## config.mk

```make
export PLATFORM = ihp-sg13g2
export DESIGN_NAME = truth_table_sweeper
export DESIGN_NICKNAME = d
export VERILOG_FILES = /design/src/rtl/truth_table_sweeper.sv
export SDC_FILE = /design/constraint.sdc
export NUM_CORES = 1
export LEC_CHECK = 0
export ABC_AREA = 1
export BUFFER_PORTS_ARGS = -buffer_cell sg13g2_buf_4
export CORE_ASPECT_RATIO = 0.8
export CORE_MARGIN = 24
export CORE_UTILIZATION = 30
export CTS_CLUSTER_SIZE = 4
export DETAILED_ROUTE_END_ITERATION = 10
export PLACE_DENSITY_LB_ADDON = 0.2
export SLEW_MARGIN = 20
export SYNTH_ARGS = -nofsm -noshare
export SYNTH_HDL_FRONTEND = slang
export SYNTH_SLANG_ARGS = --single-unit
```

## constraint.sdc

```tcl
create_clock -name clk -period 1.75 [get_ports clk]
set_input_delay 0.35 -clock clk [delete_from_list [all_inputs] [get_ports clk]]
set_output_delay 0.35 -clock clk [all_outputs]
set_load 0.01 [all_outputs]
```

## src/rtl/truth_table_sweeper.sv

```systemverilog
// truth_table_sweeper
//   Walks every input vector 0 .. 2^N_IN-1 of a stored truth table. Each
//   vector is held for HOLD_CYC cycles, and the function value is presented
//   alongside it. The ones and zeros seen during the sweep are tallied.
//
//   Optional feature: define TRUTH_TABLE_SWEEPER_CAPTURE_EN to build a
//   capture register that records the swept response bit by bit. Without
//   the macro, capture is tied to zero.
//
// Parameters
//   N_IN      number of function inputs (2..8)
//   HOLD_CYC  cycles each vector is held (1..255)
//   TT_INIT   truth table loaded at reset (bit k = F at vector k)
//
// Ports
//   clk        rising-edge clock
//   rst        synchronous active-high reset
//   cfg_we     truth-table write strobe (honoured only outside a sweep)
//   cfg_tt     new truth table
//   start      sweep request, sampled in IDLE
//   abort      terminates a sweep in progress
//   busy       high while sweeping
//   done       one-cycle pulse on sweep completion
//   vec        current input vector (MSB = A)
//   f          function value for vec, registered together with vec
//   vec_valid  high on the first hold cycle of each vector
//   ones_cnt   swept vectors with f = 1
//   zeros_cnt  swept vectors with f = 0
//   capture    captured response (zero unless the capture feature is built)
module truth_table_sweeper #(
  parameter int unsigned           N_IN     = 4,
  parameter int unsigned           HOLD_CYC = 1,
  parameter logic [(2**N_IN)-1:0]  TT_INIT  = 16'hAAF8
) (
  input  logic                    clk,
  input  logic                    rst,
  input  logic                    cfg_we,
  input  logic [(2**N_IN)-1:0]    cfg_tt,
  input  logic                    start,
  input  logic                    abort,
  output logic                    busy,
  output logic                    done,
  output logic [N_IN-1:0]         vec,
  output logic                    f,
  output logic                    vec_valid,
  output logic [N_IN:0]           ones_cnt,
  output logic [N_IN:0]           zeros_cnt,
  output logic [(2**N_IN)-1:0]    capture
);

  localparam int unsigned     TT_W      = 2**N_IN;
  localparam logic [N_IN-1:0] VEC_LAST  = '1;
  localparam logic [N_IN-1:0] VEC_ONE   = N_IN'(1);
  localparam logic [N_IN:0]   CNT_ONE   = (N_IN+1)'(1);
  localparam logic [7:0]      HOLD_LAST = 8'(HOLD_CYC - 1);

  typedef enum logic [1:0] {
    ST_IDLE,
    ST_SWEEP,
    ST_DONE
  } state_t;

  state_t            state;
  state_t            state_nxt;
  logic [TT_W-1:0]   tt;
  logic [7:0]        hold_cnt;

  logic              hold_end;
  logic              last_step;
  logic              tt_wr;
  logic [TT_W-1:0]   tt_eff;
  logic              sweep_go;
  logic              tally;
  logic [N_IN-1:0]   vec_inc;

  always_comb begin
    hold_end  = (hold_cnt == HOLD_LAST);
    last_step = hold_end && (vec == VEC_LAST);
    tt_wr     = cfg_we && (state != ST_SWEEP);
    // A write coincident with start must already feed the first vector.
    tt_eff    = tt_wr ? cfg_tt : tt;
    sweep_go  = (state == ST_IDLE) && start;
    // The vector is tallied when its first hold cycle ends; an abort on that
    // same edge discards it.
    tally     = (state == ST_SWEEP) && vec_valid && !abort;
    vec_inc   = vec + VEC_ONE;
  end

  // State register
  always_ff @(posedge clk) begin
    if (rst) begin
      state <= ST_IDLE;
    end else begin
      state <= state_nxt;
    end
  end

  // Next-state logic
  always_comb begin
    state_nxt = state;
    unique case (state)
      ST_IDLE:  if (start) state_nxt = ST_SWEEP;
      ST_SWEEP: begin
        if (abort)          state_nxt = ST_IDLE;
        else if (last_step) state_nxt = ST_DONE;
      end
      ST_DONE:  state_nxt = ST_IDLE;
      default:  state_nxt = ST_IDLE;
    endcase
  end

  // Output logic
  always_comb begin
    busy = (state == ST_SWEEP);
    done = (state == ST_DONE);
  end

  // Datapath: table, vector stepping and tallies
  always_ff @(posedge clk) begin
    if (rst) begin
      tt        <= TT_INIT;
      vec       <= '0;
      f         <= TT_INIT[0];
      vec_valid <= 1'b0;
      hold_cnt  <= '0;
      ones_cnt  <= '0;
      zeros_cnt <= '0;
    end else begin
      vec_valid <= 1'b0;
      if (tt_wr) tt <= cfg_tt;
      if (tally) begin
        if (f) ones_cnt  <= ones_cnt + CNT_ONE;
        else   zeros_cnt <= zeros_cnt + CNT_ONE;
      end
      if (sweep_go) begin
        vec       <= '0;
        f         <= tt_eff[0];
        vec_valid <= 1'b1;
        hold_cnt  <= '0;
        ones_cnt  <= '0;
        zeros_cnt <= '0;
      end else if ((state == ST_SWEEP) && !abort && !last_step) begin
        if (hold_end) begin
          vec       <= vec_inc;
          f         <= tt[vec_inc];
          vec_valid <= 1'b1;
          hold_cnt  <= '0;
        end else begin
          hold_cnt  <= hold_cnt + 8'd1;
        end
      end
    end
  end

`ifdef TRUTH_TABLE_SWEEPER_CAPTURE_EN
  logic [TT_W-1:0] cap_q;

  always_ff @(posedge clk) begin
    if (rst) begin
      cap_q <= '0;
    end else if (sweep_go) begin
      cap_q <= '0;
    end else if (tally) begin
      cap_q[vec] <= f;
    end
  end

  assign capture = cap_q;
`else
  assign capture = '0;
`endif

endmodule

```

==> flow_metrics.tcl, run 1 <==
set metrics [dict create \
    grt_usage_pct 3.99 \
    ctsHoldBuffers 0 \
    dp.cells 364 \
    fp.dieH_um 152 \
    slew_viol_final 0 \
    ant_nets 0 \
    leakagePower_nw 494 \
    clk_path_buf_depth 2 \
    globalplace.congestion 0.485 \
    worstPathMaxFanout 8 \
    tritoncts "done" \
    area_growth_pct 25.3 \
    synth_area_per_cell_um2 14.3 \
    endpoint_kind "register" \
    yosys_register_bits 42 \
    taps 0 \
    drc 0 \
    fp.coreArea_um2 12700 \
    cts_setup_buffers 0 \
    synth_top_area_share_pct 51.2 \
    final_cells 379 \
    setup_tns_ps 0 \
    netlist_instances 282 \
    antennaDiodeCount 0 \
    dr.pass1.iters 4 \
    tightestPinTransition_ps 293 \
    cp.required_ps 1870 \
    pin_count 55 \
    drt_iter0_markers 93 \
    grt_pass1_vias 1942 \
    syn_area_um2 4020 \
    synth.largest_area_cell "dfrbpq_1" \
    yosysWarnings 1 \
    slew_headroom_pct 88.3 \
    hold_viol 0 \
    gr-total-overflow 0 \
    cp-start-kind "register" \
    ys_seq_area_share_pct 51.2 \
    critPathTopFamily "simple AND/OR/NAND/NOR gates" \
    power_density_nw_per_um2 382 \
    dp_hpwl_um 6290 \
    path_class "reg2reg" \
    htreeDepth 3 \
    path_buf_inv 2 \
    max_cap_violations 0 \
    cts_made_buffers 9 \
    synthDistinctLibCells 24 \
    detail_route.wl_per_cell_um 20.3 \
    clock_skew_ps 3.01 \
    rows 26 \
    vdd_ir_drop_max_uv 5390 \
    die_area_um2 26900 \
    synthFlopType "dfrbpq_1" \
    cp.arrival_ps 1380 \
    rsz0062_at_grt "no" \
    grt_max_degree 9 \
    clk_latency_ps 230 \
    grt_pass1_wl_um 11900 \
    start_util_pct 31.7 \
    synth_common_cells "dfrbpq_1 (42), inv_1 (40), nand2_1 (38), a21oi_1 (32), nor2_1 (28)" \
    dr_total_vias 1882 \
    final_nets 396 \
    clkTransAtPathRegs_ps 50 \
    synth.most_common_cell "dfrbpq_1" \
    cp_cell_sequence "nor2_1 > nand3b_1 > nor2_1 > nor2_1 > nor2_2 > inv_4 > buf_1 > a21oi_1 > nor3_1" \
    hp-class "in2reg" \
    antenna_found_initial 0 \
    min_period_over_period_pct 72.3 \
    status "completed" \
    numPortBuffers 38 \
    max_freq_ghz 0.790 \
    max_stage_delay_ps 230 \
    setup_viol 0 \
    cp_slowest_cell "dfrbpq_1" \
    drt-total-wl_um 7690 \
    die-width_um 177 \
    cpMostUsedCell "nor2_1" \
    cts_resized 0 \
    period_minus_slack_ps 1270 \
    cts.sinks 42 \
    vias_per_cell 4.97 \
    yosys-top-cells-area "dfrbpq_1 (51%), a21oi_1 (7.2%), nand2_1 (6.9%)" \
    root_buffer "buf_4" \
    drive_gt1_share_pct 14.8 \
    drv_fanout 0 \
]
==> through the flow <==
stage                     hold slack (ps)  power (W)  setup slack (ps)  cell area [µm²]  util [%]
after global placement                281    0.00151               444             4870      38.4
after CTS                             277    0.00194               490             5030      39.7
after global routing                  263    0.00200               355             5030      39.7
final                                 280    0.00192               484             5030      39.7
after floorplan                       264    0.00145               686             4430         -
after detailed placement              283    0.00151               434             4870      38.4
==> cell families after synthesis <==
| logic type | count (synthesis) | share of synthesized area [%] |
|---|---|---|
| AO/OA/AOI/OAI | 56 | 12.7 |
| XOR/XNOR | 6 | 2.17 |
| other | 2 | 0.361 |
| buffers and inverters | 63 | 10.1 |
| flip-flops | 42 | 51.2 |
| AND/OR/NAND/NOR | 113 | 23.5 |
==> worst paths after layout <==
kind	start	end	slack, ps	depth (start not counted)
worst min-delay path	rst	state[0]$_SDFFE_PP0P_	280	2
worst max-delay path	hold_cnt[5]$_SDFFE_PP0P_	hold_cnt[3]$_SDFFE_PP0P_	480	9
worst min register to register	tt[2]$_SDFFE_PP0P_	tt[2]$_SDFFE_PP0P_	290	2
worst max register to register	hold_cnt[5]$_SDFFE_PP0P_	hold_cnt[3]$_SDFFE_PP0P_	480	9
==> power breakdown <==
part           internal, W  switching (W)  total [W]
Combinational    0.0000618      0.0000932   0.000155
Sequential         0.00133      0.0000153    0.00134
Clock             0.000199       0.000227   0.000427
==> placed cells by master, fill, tap and decap left out <==
master and instances:
a21oi_1 32, a22oi_1 1, buf_1 9, buf_4 47
dfrbpq_1 42, inv_1 46, inv_2 1, inv_4 1
nand2_1 38, nand2_2 2, nand2b_1 3, nand3_1 11
nand3b_1 5, nand4_1 4, nor2_1 28, nor2_2 5
nor2b_1 2, nor3_1 15, o21ai_1 23, tiehi 42
tielo 16, xnor2_1 5, xor2_1 1
==> state kept, by name, indices dropped and copies added, names as in the netlist <==
signal     cells
f              1
hold_cnt       8
ones_cnt       5
state          2
tt            16
vec            4
vec_valid      1
zeros_cnt      5
==> cell type report <==
| cell class | instances | area, µm² |
|---|---|---|
| fill | 842 | 7650 |
| sequential | 42 | 2060 |
| inverter | 42 | 236 |
| tie | 58 | 421 |
| clock inverter | 6 | 32.7 |
| clock buffer | 9 | 131 |
| multi-input combinational | 175 | 1540 |
| timing repair buffer | 47 | 617 |
==> worst reg2reg max path, stage delays in order (launching register included) <==
cell	delay [ps]
dfrbpq_1	230
nor2_1	80
nand3b_1	90
nor2_1	160
nor2_1	100
nor2_2	180
inv_4	60
buf_1	120
a21oi_1	90
nor3_1	40
==> metal layers <==
layer   part of all wire, %  global-route usage [%]  vias to the layer above  wire length [µm]
Metal1                    -                       -                     1066                 -
Metal2                   54                    9.45                      800              4160
Metal3                   45                    6.76                       16              3440
Metal4                  1.1                       0                        0                87
Metal5                    0                       0                        -                 0
Note: power is estimated with default switching activity, not from simulation.
==> run 2, diff against run 1 <==
clock period = 1.2 ns   (was 1.75 ns; I/O delays follow)
==> flow_metrics.tcl, run 2 (same netlist as run 1, synthesis figures left out) <==
set metrics [dict create \
    drive_gt1_share_pct 15.6 \
    dr.max_layer_used "Metal4" \
    ant_nets 0 \
    drv_fanout 0 \
    cpMostUsedCell "nor2_1" \
    start_util_pct 31.7 \
    clock_skew_ps 8.69 \
    cts_made_buffers 9 \
    final_cells 392 \
    grt_usage_pct 4.14 \
    cp_slowest_cell "dfrbpq_1" \
    root_buffer "buf_4" \
    setup_viol 0 \
    worstPathMaxFanout 7 \
    endpoint_kind "register" \
    layout_common_cells "buf_4 (47), inv_1 (46), tiehi (42)" \
    vdd_ir_drop_max_uv 9680 \
    dr.pass1.iters 4 \
    wl_metal4_um 43 \
    period_minus_slack_ps 1080 \
    grt_pass1_vias 2043 \
    vias_per_cell 4.79 \
    clkTransAtPathRegs_ps 50 \
    dp.cells 375 \
    layout_commonest_cell "buf_4" \
    gr-total-overflow 0 \
    power_density_nw_per_um2 547 \
    tightestPinTransition_ps 256 \
    die_area_um2 26900 \
    numPortBuffers 38 \
    max_stage_delay_ps 250 \
    dp_hpwl_um 6380 \
    cts.sinks 42 \
    largest_register_ffs 16 \
    path_class "reg2reg" \
    setup_tns_ps 0 \
    detail_route.wl_per_cell_um 19.9 \
    area_growth_pct 28.0 \
    drt_iter0_markers 71 \
    antennaDiodeCount 0 \
    fp.coreArea_um2 12700 \
    hold_viol 0 \
    pin_count 55 \
    hp-class "in2reg" \
    cp.arrival_ps 1200 \
    drt-metal2-wl_um 4240 \
    grt_max_degree 9 \
    max_freq_ghz 0.926 \
    top_register "tt" \
    leakagePower_nw 487 \
    status "completed" \
    die-width_um 177 \
    cp-start-kind "register" \
    cp.required_ps 1320 \
    rows 26 \
    rsz0062_at_grt "no" \
    cp_cell_sequence "nand2_1 > nand2b_1 > nand2_1 > nand3b_1 > nor2_1 > nor2_1 > nor2_1 > nor2_1" \
    max_cap_violations 0 \
    reg_top3 "tt x16, hold_cnt x8" \
    min_period_over_period_pct 90.0 \
    slew_viol_final 0 \
    wl_metal3_um 3530 \
    finalPower_w 0.00282 \
    clk_path_buf_depth 2 \
    antenna_found_initial 0 \
    drt-total-wl_um 7810 \
    drc 0 \
    globalplace.congestion 0.485 \
    clk_latency_ps 230 \
    htreeDepth 3 \
    dr_total_vias 1877 \
    slew_headroom_pct 89.8 \
    fp.dieH_um 152 \
    tritoncts "done" \
    taps 0 \
    grt_pass1_wl_um 12300 \
    final_nets 409 \
]
run 2: cell count changes in the layout (fill, tap and decap cells not counted), sizes merged:
cell and change:
buf +13
run 2: worst paths after layout:
path                             from               endpoint  slack, ps  depth (start not counted)
setup / recovery  vec[1]$_SDFFE_PP0P_         f$_SDFFE_PP0P_        120                          8
hold / removal                    rst  state[0]$_SDFFE_PP0P_        170                          2
setup reg to reg  vec[1]$_SDFFE_PP0P_         f$_SDFFE_PP0P_        120                          8
hold reg to reg    tt[8]$_SDFFE_PP0P_     tt[8]$_SDFFE_PP0P_        290                          2
run 2: routing by layer:
layer   track usage (%)  vias up
Metal1                -     1085
Metal2             9.82      776
Metal3             6.98       16
Metal4                0        0
Metal5                0        -
run 2: critical path, delay by kind of cell, from the launching register on:
family / cells / cell delay, ps
flops: 1 / 250
simple gates: 8 / 710
run 2: through the flow:
stage               setup WS, ps  utilization [%]  area, µm²  hold WS [ps]
floorplan                    142                -       4430           264
global placement             108             39.0       4950           275
detailed placement          79.9             39.0       4950           284
CTS                         89.9             40.3       5120           170
global route                3.62             40.5       5140           158
finish                       120             40.5       5140           175
run 2: final cells by class:
| class | instances | area (µm²) |
|---|---|---|
| clock buffer | 9 | 131 |
| clock inverter | 6 | 32.7 |
| fill | 832 | 7550 |
| inverter | 42 | 236 |
| multi-input combinational | 175 | 1550 |
| sequential | 42 | 2060 |
| tie | 58 | 421 |
| timing repair buffer | 60 | 713 |
run 2: timing repair:
item / 4_1_cts / 5_1_grt
hold buffers: 0 / 0
endpoints found under the hold margin: 0 / 0
setup buffers: 0 / 2
resized for setup: 0 / 4
setup endpoints to repair: 0 / 3
run 2: power breakdown:
group | internal [W] | switching, W
sequential | 0.00193 | 0.0000232
combinational | 0.0000958 | 0.000138
clock | 0.000291 | 0.000334
total | 0.00232 | 0.000495
